`config.mk`:
```
export PLATFORM = ihp-sg13g2
export DESIGN_NAME = button_conditioner
export DESIGN_NICKNAME = d
export VERILOG_FILES = /design/src/rtl/button_pkg.sv /design/src/rtl/debounce_filter.sv /design/src/rtl/button_conditioner.sv
export SDC_FILE = /design/constraint.sdc
export NUM_CORES = 1
export LEC_CHECK = 0
export ABC_AREA = 1
export ABC_CLOCK_PERIOD_IN_PS = 3170
export BUFFER_PORTS_ARGS = -buffer_cell sg13g2_buf_2
export CAP_MARGIN = 5
export CELL_PAD_IN_SITES_DETAIL_PLACEMENT = 2
export CELL_PAD_IN_SITES_GLOBAL_PLACEMENT = 2
export CORE_MARGIN = 20
export CORE_UTILIZATION = 44
export CTS_CLUSTER_DIAMETER = 100
export DETAILED_ROUTE_END_ITERATION = 8
export MAX_ROUTING_LAYER = Metal4
export PLACE_DENSITY_LB_ADDON = 0.1
export SETUP_SLACK_MARGIN = 0.3
export SLEW_MARGIN = 40
export SYNTH_ARGS = -nofsm -noshare
export SYNTH_HDL_FRONTEND = slang
export SYNTH_SLANG_ARGS = --single-unit
```
`constraint.sdc`:
```
create_clock -name clk -period 3.17 [get_ports clk]
set_clock_uncertainty 0.1 [all_clocks]
set_input_delay 0.4755 -clock clk [delete_from_list [all_inputs] [get_ports clk]]
set_output_delay 0.4755 -clock clk [all_outputs]
set_load 0.02 [all_outputs]
```
`src/rtl/button_pkg.sv`:
```
// Shared FSM encoding and default timing for the push-button conditioner (50 MHz board clock).
package button_pkg;

    typedef enum logic [1:0] {
        IDLE   = 2'd0,
        HELD   = 2'd1,
        REPEAT = 2'd2
    } btn_state_t;

    localparam int unsigned DEF_DEBOUNCE_CYCLES = 1000000;  // 20 ms
    localparam int unsigned DEF_REPEAT_DELAY    = 25000000; // 500 ms
    localparam int unsigned DEF_REPEAT_PERIOD   = 5000000;  // 100 ms
    localparam int unsigned DEF_CNT_W           = 26;

endpackage

```
`src/rtl/debounce_filter.sv`:
```
// Two-flop synchronizer plus stable-time filter; emits a debounced level and
// registered one-cycle rise/fall strobes aligned with the level change.
module debounce_filter #(
    parameter int unsigned DEBOUNCE_CYCLES = 1000000,
    parameter int unsigned CNT_W           = 26
) (
    input  logic clk,
    input  logic reset_n,
    input  logic button_raw,
    output logic level,
    output logic rise,
    output logic fall
);

    localparam logic [CNT_W-1:0] DB_LAST = CNT_W'(DEBOUNCE_CYCLES - 1);

    logic             sync1;
    logic             sync2;
    logic [CNT_W-1:0] timer;

    always_ff @(posedge clk or negedge reset_n) begin
        if (!reset_n) begin
            sync1 <= 1'b0;
            sync2 <= 1'b0;
            timer <= '0;
            level <= 1'b0;
            rise  <= 1'b0;
            fall  <= 1'b0;
        end else begin
            sync1 <= button_raw;
            sync2 <= sync1;
            rise  <= 1'b0;
            fall  <= 1'b0;
            if (sync2 != level) begin
                if (timer == DB_LAST) begin
                    level <= sync2;
                    rise  <= sync2;
                    fall  <= ~sync2;
                    timer <= '0;
                end else begin
                    timer <= timer + 1'b1;
                end
            end else begin
                timer <= '0;
            end
        end
    end

endmodule

```
`src/rtl/button_conditioner.sv`:
```
// Push-button conditioner: debounced level, press/release pulses, optional
// hold-to-repeat, and a registered count event for the press counter.
module button_conditioner
    import button_pkg::*;
#(
    parameter int unsigned DEBOUNCE_CYCLES = DEF_DEBOUNCE_CYCLES,
    parameter bit          REPEAT_EN       = 1'b1,
    parameter int unsigned REPEAT_DELAY    = DEF_REPEAT_DELAY,
    parameter int unsigned REPEAT_PERIOD   = DEF_REPEAT_PERIOD,
    parameter int unsigned CNT_W           = DEF_CNT_W
) (
    input  logic clk,
    input  logic reset_n,
    input  logic button_raw,
    output logic button_level,
    output logic press_pulse,
    output logic release_pulse,
    output logic repeat_pulse,
    output logic count_pulse
);

    localparam logic [CNT_W-1:0] DLY_LAST = CNT_W'(REPEAT_DELAY - 1);
    localparam logic [CNT_W-1:0] PER_LAST = CNT_W'(REPEAT_PERIOD - 1);

    logic             filt_level;
    logic             filt_rise;
    logic             filt_fall;
    btn_state_t       state;
    logic [CNT_W-1:0] hold_timer;

    debounce_filter #(
        .DEBOUNCE_CYCLES(DEBOUNCE_CYCLES),
        .CNT_W          (CNT_W)
    ) u_filter (
        .clk       (clk),
        .reset_n   (reset_n),
        .button_raw(button_raw),
        .level     (filt_level),
        .rise      (filt_rise),
        .fall      (filt_fall)
    );

    // Release is tested before timer expiry so a coincident fall suppresses the repeat.
    always_ff @(posedge clk or negedge reset_n) begin
        if (!reset_n) begin
            state         <= IDLE;
            hold_timer    <= '0;
            button_level  <= 1'b0;
            press_pulse   <= 1'b0;
            release_pulse <= 1'b0;
            repeat_pulse  <= 1'b0;
            count_pulse   <= 1'b0;
        end else begin
            button_level  <= filt_level;
            count_pulse   <= press_pulse | repeat_pulse;
            press_pulse   <= 1'b0;
            release_pulse <= 1'b0;
            repeat_pulse  <= 1'b0;
            case (state)
                IDLE: begin
                    hold_timer <= '0;
                    if (filt_rise) begin
                        state       <= HELD;
                        press_pulse <= 1'b1;
                    end
                end
                HELD: begin
                    if (filt_fall) begin
                        state         <= IDLE;
                        release_pulse <= 1'b1;
                        hold_timer    <= '0;
                    end else if (REPEAT_EN) begin
                        if (hold_timer == DLY_LAST) begin
                            state        <= REPEAT;
                            repeat_pulse <= 1'b1;
                            hold_timer   <= '0;
                        end else begin
                            hold_timer <= hold_timer + 1'b1;
                        end
                    end
                end
                REPEAT: begin
                    if (filt_fall) begin
                        state         <= IDLE;
                        release_pulse <= 1'b1;
                        hold_timer    <= '0;
                    end else if (hold_timer == PER_LAST) begin
                        repeat_pulse <= 1'b1;
                        hold_timer   <= '0;
                    end else begin
                        hold_timer <= hold_timer + 1'b1;
                    end
                end
                default: begin
                    state      <= IDLE;
                    hold_timer <= '0;
                end
            endcase
        end
    end

endmodule

```
`ihp-sg13g2_excerpts/config.mk`:
```
# From ihp-sg13g2/config.mk (excerpt)
# A value set with ?= is a default, which the design's own settings replace.
export DONT_USE_CELLS += \
sg13g2_lgcp_1 \
sg13g2_sighold \
sg13g2_slgcp_1 \
sg13g2_dfrbp_2
export MIN_ROUTING_LAYER    ?= Metal2
export MAX_ROUTING_LAYER    ?= Metal5
```
`ihp-sg13g2_excerpts/tech.lef`:
```
# From ihp-sg13g2/lef/sg13g2_tech.lef (excerpt)
LAYER Metal1
  TYPE ROUTING ;
  DIRECTION HORIZONTAL ;
  PITCH 0.42 ;
  WIDTH 0.16 ;
END Metal1
LAYER Metal2
  TYPE ROUTING ;
  DIRECTION VERTICAL ;
  PITCH 0.48 ;
  WIDTH 0.20 ;
END Metal2
LAYER Metal3
  TYPE ROUTING ;
  DIRECTION HORIZONTAL ;
  PITCH 0.42 ;
  WIDTH 0.20 ;
END Metal3
LAYER Metal4
  TYPE ROUTING ;
  DIRECTION VERTICAL ;
  PITCH 0.48 ;
  WIDTH 0.20 ;
END Metal4
LAYER Metal5
  TYPE ROUTING ;
  DIRECTION HORIZONTAL ;
  PITCH 0.42 ;
  WIDTH 0.20 ;
END Metal5
# From ihp-sg13g2/lef/sg13g2_stdcell.lef (excerpt)
SITE CoreSite
  CLASS CORE ;
  SIZE 0.48 BY 3.78 ;
END CoreSite
```
`ihp-sg13g2_excerpts/setRC.tcl`:
```
# From ihp-sg13g2/setRC.tcl (excerpt)
# Resistance in kohm and capacitance in pF, per um of wire. Final timing uses extracted values instead.
set_layer_rc -layer Metal2 -resistance 2.53519E-03 -capacitance 1.69121E-04
set_layer_rc -layer Metal3 -resistance 1.54329E-03 -capacitance 1.82832E-04
set_layer_rc -layer Metal4 -resistance 6.31424E-04 -capacitance 1.66454E-04
set_layer_rc -layer Metal5 -resistance 6.84051E-04 -capacitance 8.57431E-05
set_wire_rc -signal -resistance 2.07259E-03 -capacitance 1.73072E-04
set_wire_rc -clock -resistance 2.48603E-03 -capacitance 1.44812E-04
```
`ihp-sg13g2_excerpts/cells.lib`:
```
/* Excerpt of the cell library that the flow read, with its values unchanged. It holds, for a
   selection of cell families, the type with the most total area after synthesis of the first run.
   Some cells of the worst setup path after synthesis of the first run are included. Some of that
   path's arcs have their delay table, in full. Further tables are examples, with their first few
   index points only. Everything else is left out. */
/* ihp-sg13g2/lib/sg13g2_stdcell_typ_1p20V_25C.lib */
library (sg13g2_stdcell_typ_1p20V_25C) {
  delay_model : table_lookup;
  capacitive_load_unit (1,pf);
  leakage_power_unit : "1pW";
  time_unit : "1ns";
  voltage_unit : "1V";
  input_threshold_pct_fall : 50;
  input_threshold_pct_rise : 50;
  nom_temperature : 25;
  nom_voltage : 1.2;
  output_threshold_pct_fall : 50;
  output_threshold_pct_rise : 50;
  slew_lower_threshold_pct_fall : 20;
  slew_lower_threshold_pct_rise : 20;
  slew_upper_threshold_pct_fall : 80;
  slew_upper_threshold_pct_rise : 80;
  operating_conditions (sg13g2_stdcell_typ_1p20V_25C) {
    process : 1;
    temperature : 25;
    voltage : 1.2;
  }
  lu_table_template (TIMING_DELAY_7x7ds1) {
    variable_1 : input_net_transition;
    variable_2 : total_output_net_capacitance;
  }
  power_lut_template (passive_POWER_7x1ds1) {
    variable_1 : input_transition_time;
  }
  cell (sg13g2_dfrbpq_1) {
    area : 48.9888;
    cell_leakage_power : 510.516;
    pin (Q) {
      direction : "output";
      function : "IQ";
      timing () {
        related_pin : "CLK";
        timing_sense : non_unate;
        timing_type : rising_edge;
        cell_rise (TIMING_DELAY_7x7ds1) {
          index_1 ("0.0186, 0.0966, 0.174, 0.3294, 0.6408, 1.263, 2.5074");
          index_2 ("0.001, 0.0234, 0.039, 0.0648, 0.108, 0.18, 0.3");
          values ( \
            "0.156312, 0.221556, 0.264872, 0.336742, 0.456284, 0.655461, 0.98727", \
            "0.193883, 0.259702, 0.303134, 0.374646, 0.494267, 0.693571, 1.02603", \
            "0.219552, 0.28525, 0.328671, 0.400172, 0.519756, 0.718981, 1.05283", \
            "0.258003, 0.323679, 0.367198, 0.438686, 0.558207, 0.75734, 1.0894", \
            "0.313349, 0.378983, 0.422406, 0.494019, 0.613563, 0.812697, 1.14462", \
            "0.389671, 0.455303, 0.498808, 0.570266, 0.689911, 0.889149, 1.22102", \
            "0.492522, 0.55849, 0.601935, 0.673454, 0.793027, 0.992345, 1.32417" \
          );
        }
      }
    }
    pin (CLK) {
      direction : "input";
      capacitance : 0.00276968;
      internal_power () {
        rise_power (passive_POWER_7x1ds1) {
          index_1 ("0.0186, 0.0966");
          values ( \
            "0.0110468, 0.0106605" \
          );
        }
      }
    }
    pin (D) {
      direction : "input";
      capacitance : 0.00141962;
    }
    pin (RESET_B) {
      direction : "input";
      capacitance : 0.00508666;
    }
    ff (IQ,IQN) {
      clear : "RESET_B'";
      clocked_on : "CLK";
      next_state : "D";
    }
  }
  cell (sg13g2_inv_1) {
    area : 5.4432;
    cell_leakage_power : 63.0032;
    pin (Y) {
      direction : "output";
      function : "!(A)";
    }
    pin (A) {
      direction : "input";
      capacitance : 0.00286745;
    }
  }
  cell (sg13g2_nand2_1) {
    area : 7.2576;
    cell_leakage_power : 81.2456;
    pin (Y) {
      direction : "output";
      function : "!(A*B)";
    }
    pin (A) {
      direction : "input";
      capacitance : 0.00288593;
    }
    pin (B) {
      direction : "input";
      capacitance : 0.00297812;
    }
  }
  cell (sg13g2_nor3_1) {
    area : 9.072;
    cell_leakage_power : 95.0841;
    pin (Y) {
      direction : "output";
      function : "!(A+B+C)";
    }
    pin (A) {
      direction : "input";
      capacitance : 0.00301098;
    }
    pin (B) {
      direction : "input";
      capacitance : 0.00302226;
    }
    pin (C) {
      direction : "input";
      capacitance : 0.00289876;
    }
  }
  cell (sg13g2_nor3_2) {
    area : 16.3296;
    pin (Y) {
      direction : "output";
      function : "!(A+B+C)";
      timing () {
        related_pin : "C";
        timing_sense : negative_unate;
        timing_type : combinational;
        cell_rise (TIMING_DELAY_7x7ds1) {
          index_1 ("0.0186, 0.0966, 0.174, 0.3294, 0.6408, 1.263, 2.5074");
          index_2 ("0.001, 0.0468, 0.078, 0.1296, 0.216, 0.36, 0.6");
          values ( \
            "0.0462979, 0.253526, 0.390759, 0.617562, 0.997037, 1.62928, 2.68308", \
            "0.0695274, 0.282839, 0.420789, 0.648393, 1.02916, 1.66096, 2.71514", \
            "0.0837911, 0.313448, 0.451341, 0.678827, 1.05892, 1.69223, 2.74592", \
            "0.103388, 0.372808, 0.514885, 0.74282, 1.1224, 1.75539, 2.80949", \
            "0.131708, 0.469908, 0.631673, 0.872589, 1.25616, 1.88833, 2.94145", \
            "0.171893, 0.606864, 0.806901, 1.08925, 1.50625, 2.1514, 3.20189", \
            "0.229713, 0.794729, 1.05377, 1.40776, 1.91268, 2.63493, 3.73142" \
          );
        }
      }
    }
    pin (A) {
      direction : "input";
      capacitance : 0.00575969;
    }
    pin (B) {
      direction : "input";
      capacitance : 0.0057518;
    }
    pin (C) {
      direction : "input";
      capacitance : 0.00557185;
    }
  }
}
```
The excerpt's cells in the synthesized netlist of the first run
- instances and area (cell type ; number ; total area (sq um)):
    dfrbpq_1 ; 64 ; 3135.3
    nor3_1 ; 54 ; 489.9
    inv_1 ; 46 ; 250.4
    nand2_1 ; 25 ; 181.4
    nor3_2 ; 7 ; 114.3
    other types (19) ; 126 ; 1114.0
    total ; 322 ; 5285.3

Cell delays on the worst setup path before layout of the first run
Ideal clock, no wire load.
- kind: register -> register
- clock arrival at the launching flip-flop: 0.0000 ns
- arc by arc (cell type ; timing arc ; edges ; input slew (ns) ; fanout ; load (pF) ; cell delay (ns)):
    dfrbpq_1 ; CLK->Q ; rise->rise ; 0.0000 ; 2 ; 0.0259 ; 0.2193
    inv_8 ; A->Y ; rise->fall ; 0.1130 ; 1 ; 0.0058 ; 0.0351
    nor3_2 ; A->Y ; fall->rise ; 0.0235 ; 4 ; 0.0118 ; 0.1198
    nand4_1 ; A->Y ; rise->fall ; 0.1131 ; 3 ; 0.0111 ; 0.1723
    nor3_2 ; C->Y ; fall->rise ; 0.1647 ; 4 ; 0.0118 ; 0.1360
    nand4_1 ; A->Y ; rise->fall ; 0.1287 ; 3 ; 0.0111 ; 0.1773
    nor3_2 ; C->Y ; fall->rise ; 0.1670 ; 5 ; 0.0147 ; 0.1508
    nand4_1 ; A->Y ; rise->fall ; 0.1453 ; 3 ; 0.0111 ; 0.1827
    nor3_2 ; C->Y ; fall->rise ; 0.1694 ; 4 ; 0.0151 ; 0.1535
    nand2_2 ; A->Y ; rise->fall ; 0.1480 ; 2 ; 0.0077 ; 0.0767
    nand2_2 ; A->Y ; fall->rise ; 0.0570 ; 1 ; 0.0027 ; 0.0325
    nor2b_2 ; B_N->Y ; rise->rise ; 0.0236 ; 1 ; 0.0014 ; 0.0822
- arrival time: 1.5383 ns
- required time: 2.9510 ns
- setup slack: 1.4127 ns

==> run_results.csv, run 1 <==
group,metric,value,unit
status,violations,"max-fanout violations",
setup_path,path_max_fanout,5,
timing,period_share,66.2,%
placed_design,dp_cells,340,
clocking,clock_latency,0.33,ns
timing,drv_fanout,1,
drt,routedWlPerCell,23.8,µm
job,cap_violations,0,
drt,wl,8500,µm
power,power_density,294,mW/mm²
power,total_power,1.71,mW
clocking,cts_resized,0,
clocking,clock_sinks,64,
drt,num_vias,2153,
floorplan,dieHeight,150,µm
clocking,cts_buffers,17,
logic_synthesis,synth_area_leaders,"dfrbpq_1 (59%), nor3_1 (9.3%), nor2_1 (8.4%)",
placed_design,gp_congestion,0.563,
timing,fin_tns_setup,0,ns
timing,rsz0062_at_grt,"no",
cells_and_area,antenna-diode-count,0,
logic_synthesis,yosys_warnings,1,
clocking,cts_setup_buffers,0,
clocking,h-tree-depth,4,
timing,period_minus_slack,2.10,ns
grt,grtUsageTotal,8.08,%
clocking,cts-root-buf,"buf_4",
timing,slew_headroom,83.7,%
power,swShare,13.5,%
grt,grt_max_degree,17,
logic_synthesis,synthDistinctLibCells,24,
timing,whs,0.106,ns
placed_design,dp_hpwl,6500,µm
logic_synthesis,synthFlopType,"dfrbpq_1",
cells_and_area,nets,362,
cells_and_area,drive_gt1_share,13.2,%
floorplan,num_io_pins,8,
cells_and_area,area_growth,10.1,%
drt,drt_iter0_markers,60,
logic_synthesis,yosys_register_bits,64,
power,peakVddDrop,2.24,mV
setup_path,start_kind,"flop",
min_path,hold_class,"flop to flop",
floorplan,core_area,0.0116,mm²
logic_synthesis,syn-num-nets,325,
clocking,cts_tree,"done",
clocking,cts-hold-fix-buffers,0,
grt,grt_pass1_wl,14600,µm
power,power.switching,0.230,mW
drt,drc,0,
timing,fin_ws,1.07,ns
floorplan,dieArea,0.0224,mm²
cells_and_area,fin_util,50.3,%
setup_path,crit_arrival,2.20,ns
status,run_status,"complete, but fails checks",
power,cellInternalPower,1.48,mW
grt,grt_pass1_vias,2549,
drt,drt_pass1_iterations,6,
cells_and_area,instances_no_fill,357,
setup_path,crit_required,3.28,ns
power,power_frac_comb,1.2,%
cells_and_area,nFillCells,722,
grt,antenna_found_initial,0,
placed_design,io_buffers,7,
logic_synthesis,synthCells,322,
logic_synthesis,ys_seq_area_share,59.3,%
drt,ant_nets,0,
floorplan,num_rows,28,
timing,hold_violations,0,
logic_synthesis,yosysTopAreaCell,"dfrbpq_1",
placed_design,place_ws,1.08,ns
timing,setup_violations,0,
timing,worst_pin_slew,0.410,ns
logic_synthesis,netlist_top_cells_count,"dfrbpq_1 (64), nor2_1 (61), nor3_1 (54), inv_1 (46), nand2_1 (25)",
floorplan,die_w,150,µm
power,leakage,378,nW
floorplan,initial_core_util,45.6,%
timing,max_freq,0.477,GHz
grt,grt_overflow,0,
power,clkPwrFrac,34.7,%
logic_synthesis,synth_top_area_share,59.3,%
cells_and_area,design_area,0.00582,mm²
placed_design,placed_cell_area,0.00543,mm²
setup_path,path_class,"flop to flop",
drt,vias_per_cell,6.03,
setup_path,r2r_slack,1.07,ns
logic_synthesis,synth_area_per_cell,16.4,µm²
clocking,cts.clk_slew.worst_paths,0.03,ns
floorplan,tap-cell-count,0,
clocking,cts_buffer_depth,2,
setup_path,cp-end-kind,"flop",
timing,maxSlewViolCount,0,
logic_synthesis,yosys.cell_count.top_type,"dfrbpq_1",
power,seq_power_share,64.2,%
logic_synthesis,syn_area,0.00529,mm²
==> critical path: stages, from the launching register on <==
cell	delay [ns]
dfrbpq_1	0.20
nand2_2	0.07
nor2b_2	0.08
nand2_2	0.07
nor2b_2	0.08
nand3_1	0.11
nor2b_2	0.12
nand2_2	0.08
nor2b_2	0.09
nand3_1	0.19
nor3_2	0.22
nand3_1	0.17
nor3_2	0.17
nand2_2	0.08
nand2_1	0.04
nand2_1	0.05
nor2_1	0.05
==> registers in the layout, indices dropped and copies added, names as in the netlist <==
name,count
u_filter.level,1
press_pulse,1
u_filter.sync1,1
button_level,1
repeat_pulse,1
u_filter.fall,1
u_filter.sync2,1
release_pulse,1
u_filter.timer,26
hold_timer,26
state,2
count_pulse,1
u_filter.rise,1
==> cell families (layout without fill, tap and decap cells) <==
family / after synthesis / after routing / synth area share, %
AND/OR/NAND/NOR: 200 / 200 / 33.6
flip-flops: 64 / 64 / 59.3
buffers and inverters: 50 / 85 / 5.49
AO/OA/AOI/OAI: 6 / 6 / 1.03
XOR/XNOR: 2 / 2 / 0.549
==> worst paths after layout <==
kind | from | end | depth (start not counted)
min reg2reg | u_filter.sync1 | u_filter.sync2 | 0
max reg2reg | hold_timer[0] | hold_timer[25] | 16
min in group asynchronous | reset_n | hold_timer[15] | 1
min | u_filter.sync1 | u_filter.sync2 | 0
max | hold_timer[0] | hold_timer[25] | 16
max in group asynchronous | reset_n | u_filter.timer[9] | 4
==> layer usage <==
metal | vias up | routed length (µm) | GRT usage (%)
Metal2 | 976 | 4500 | 14.0
Metal4 | 0 | 22 | 0
Metal1 | 1171 | - | -
Metal3 | 6 | 3980 | 9.75
Metal5 | - | 0 | -
==> cell type report <==
type / instances / area [µm²] / area share, %
Timing Repair Buffer: 20 / 158 / 2.71
Multi-Input combinational cell: 208 / 1860 / 32.0
Clock buffer: 17 / 392 / 6.73
Sequential cell: 64 / 3140 / 53.9
Inverter: 48 / 276 / 4.74
==> power by group through the flow <==
stage	registers, mW	logic, mW	clock network (mW)
detailed placement	1.11	0.0207	0
finish	1.10	0.0200	0.592
global placement	1.11	0.0205	0
floorplan	1.11	0.00485	0
global route	1.10	0.0227	0.640
CTS	1.10	0.0208	0.606
==> layout by cell type, fill, tap and decap left out, types with 2 or more instances in the layout <==
master     n
a21oi_1    5
and2_1     2
buf_1     13
buf_2      7
buf_8     16
dfrbpq_1  64
inv_1     46
nand2_1   25
nand2_2    8
nand2b_1   3
nand3_1   10
nand4_1    7
nor2_1    61
nor2b_1    8
nor2b_2    5
nor3_1    54
nor3_2     7
nor4_1     6
xnor2_1    2
Power figures use the tool's default switching activity.
==> run 2, diff against run 1 <==
- ABC_CLOCK_PERIOD_IN_PS: 3170 -> 1900
- CORE_UTILIZATION: 44 -> 37
- clock period: 3.17 -> 1.9 ns (I/O delays scaled with it)
==> run 2 against run 1 <==
  * The run ends with max-fanout violations, negative setup slack unresolved
  * Final cell count grew 48%
  * Total power grew 79%
  * Sequential cell count stayed put
  * Clock-buffer cell count increased by 15
  * Worst hold slack lost 0.034 ns
  * First-iteration DRC count rose to 4.2 times the previous value
  * Non-clock buffer count up 156
  * Via count rose by 49%
  * Fmax shrank 8.7%
  * Sequential share of layout area shrank 13 points
  * Die area grew 14%
  * Clock power increased by 99%
  * Critical endpoint unchanged
==> run_results.csv, run 2 (same netlist as run 1, synthesis figures left out) <==
group,metric,value,unit
floorplan,tap-cell-count,0,
drt,drc,0,
clocking,cts_buffer_depth,2,
drt,ant_nets,0,
floorplan,dieHeight,160,µm
timing,rsz0062_at_grt,"yes",
timing,worst_pin_slew,0.336,ns
floorplan,num_rows,30,
grt,grt_max_degree,17,
timing,drv_fanout,1,
cells_and_area,final_common_cell,"buf_1",
placed_design,dp_cells,352,
cells_and_area,instances_no_fill,528,
setup_path,cp-end-kind,"flop",
cells_and_area,area_growth,45.5,%
power,leakage,401,nW
setup_path,crit_start,"hold_timer[1]",
setup_path,r2r_slack,-0.40,ns
setup_path,start_kind,"flop",
cells_and_area,fin_util,56.9,%
grt,grt_pass1_vias,3154,
cells_and_area,drive_gt1_share,33.7,%
timing,maxSlewViolCount,0,
drt,num_vias,3198,
placed_design,dp_hpwl,6730,µm
min_path,hold_class,"input pin to asynchronous set/reset pin",
clocking,cts_tree,"done",
cells_and_area,design_area,0.00769,mm²
clocking,cts-root-buf,"buf_4",
setup_path,setup.worst_path.end,"hold_timer[25]",
timing,slew_headroom,86.6,%
timing,max_freq,0.435,GHz
floorplan,dieArea,0.0254,mm²
setup_path,crit_required,1.98,ns
timing,hold_violations,0,
drt,drt_iter0_markers,251,
grt,grtUsageTotal,10.9,%
placed_design,placed_cell_area,0.00554,mm²
drt,routedWlPerCell,33.4,µm
floorplan,initial_core_util,39.2,%
status,run_status,"complete, but fails checks",
placed_design,io_buffers,7,
power,total_power,3.05,mW
grt,grt_pass1_wl,22200,µm
grt,grt_overflow,0,
drt,wl,17700,µm
timing,fin_tns_setup,-5.11,ns
timing,fin_ws,-0.398,ns
setup_path,reg2reg_to,"hold_timer[25]",
floorplan,core_area,0.0135,mm²
setup_path,slowest_stage,"nand3_1",
drt,route.metal4.wl,1010,µm
cells_and_area,top_regs,"hold_timer x26, u_filter.timer x26, state x2",
timing,setup_violations,29,
setup_path,path_cells,"nand2_2, nor2b_2, nand2_2, nor2b_2, nand3_1, nor2b_2, nand2_2, nor2b_2, nand3_1, nor3_2, nand3_1, nor3_2, nand2_2, nand2_1, nand2_1, nor2_1",
status,violations,"max-fanout violations, negative setup slack",
cells_and_area,nets,518,
power,peakVddDrop,8.14,mV
cells_and_area,antenna-diode-count,0,
drt,drt_pass1_iterations,4,
setup_path,path_max_fanout,4,
clocking,cts.clk_slew.worst_paths,0.04,ns
cells_and_area,final_cell_mix,"buf_1 (121), dfrbpq_1 (57), buf_2 (55)",
floorplan,die_w,160,µm
clocking,cts_buffers,17,
setup_path,path_class,"flop to flop",
floorplan,num_io_pins,8,
grt,antenna_found_initial,0,
timing,period_minus_slack,2.30,ns
power,power_density,397,mW/mm²
setup_path,r2r_start,"hold_timer[1]",
clocking,clock_latency,0.34,ns
clocking,h-tree-depth,4,
timing,period_share,121,%
drt,wl_metal2,10000,µm
drt,wl_metal3,6620,µm
placed_design,gp_congestion,0.582,
setup_path,reg2reg_depth,16,
setup_path,crit_arrival,2.38,ns
clocking,clock_sinks,64,
drt,vias_per_cell,6.06,
job,cap_violations,0,
setup_path,slowest_delay,0.20,ns
[run 2: worst min path at each step]
stage | startpoint | endpoint | slack, ns | depth (start not counted)
after floorplan | u_filter.sync1 | u_filter.sync2 | 0.08 | 0
after global placement | u_filter.sync1 | u_filter.sync2 | 0.10 | 0
after detailed placement | u_filter.sync1 | u_filter.sync2 | 0.09 | 0
after CTS | reset_n | hold_timer[3] | 0.05 | 1
after global routing | reset_n | hold_timer[10] | 0.05 | 1
final | reset_n | hold_timer[10] | 0.07 | 1
[run 2: worst max-delay path, delay by kind of cell (launching register included)]
| family | cells | cell delay (ns) |
|---|---|---|
| flops | 1 | 0.19 |
| simple gates | 16 | 1.86 |
[run 2: layout make-up]
type / instances / area, µm²
fillers: 832 / 5810
flip-flops and latches: 64 / 3150
multi-input cells: 208 / 2110
repair buffers: 176 / 1610
clock buffers: 32 / 501
inverters: 48 / 323
[run 2: power by group]
group	internal (mW)	total [mW]	switching [mW]
Clock	0.723	1.18	0.455
Sequential	1.83	1.83	0.00316
Combinational	0.0106	0.0443	0.0336
Total	2.56	3.05	0.492
[run 2: timing repair]
item | 4_1_cts | 5_1_grt
pin swaps | 17 | 30
setup endpoints to repair | 29 | 41
hold buffers | 1 | 0
cloned | 0 | 0
hold endpoints to repair | 1 | 0
setup buffers | 114 | 29
resized for setup | 28 | 111
[run 2: per-stage QoR]
| step | setup slack [ns] | hold WS, ns |
|---|---|---|
| global route | -0.529 | 0.0545 |
| global placement | 0.149 | 0.101 |
| CTS | 0.133 | 0.0550 |
| floorplan | 0.174 | 0.0836 |
| finish | -0.398 | 0.0723 |
| detailed placement | 0.0612 | 0.0939 |
[run 2: per-layer routing]
metal,share of wire [%],GRT usage [%]
Metal5,0,-
Metal4,5.7,0
Metal3,37,10.9
Metal2,57,21.7
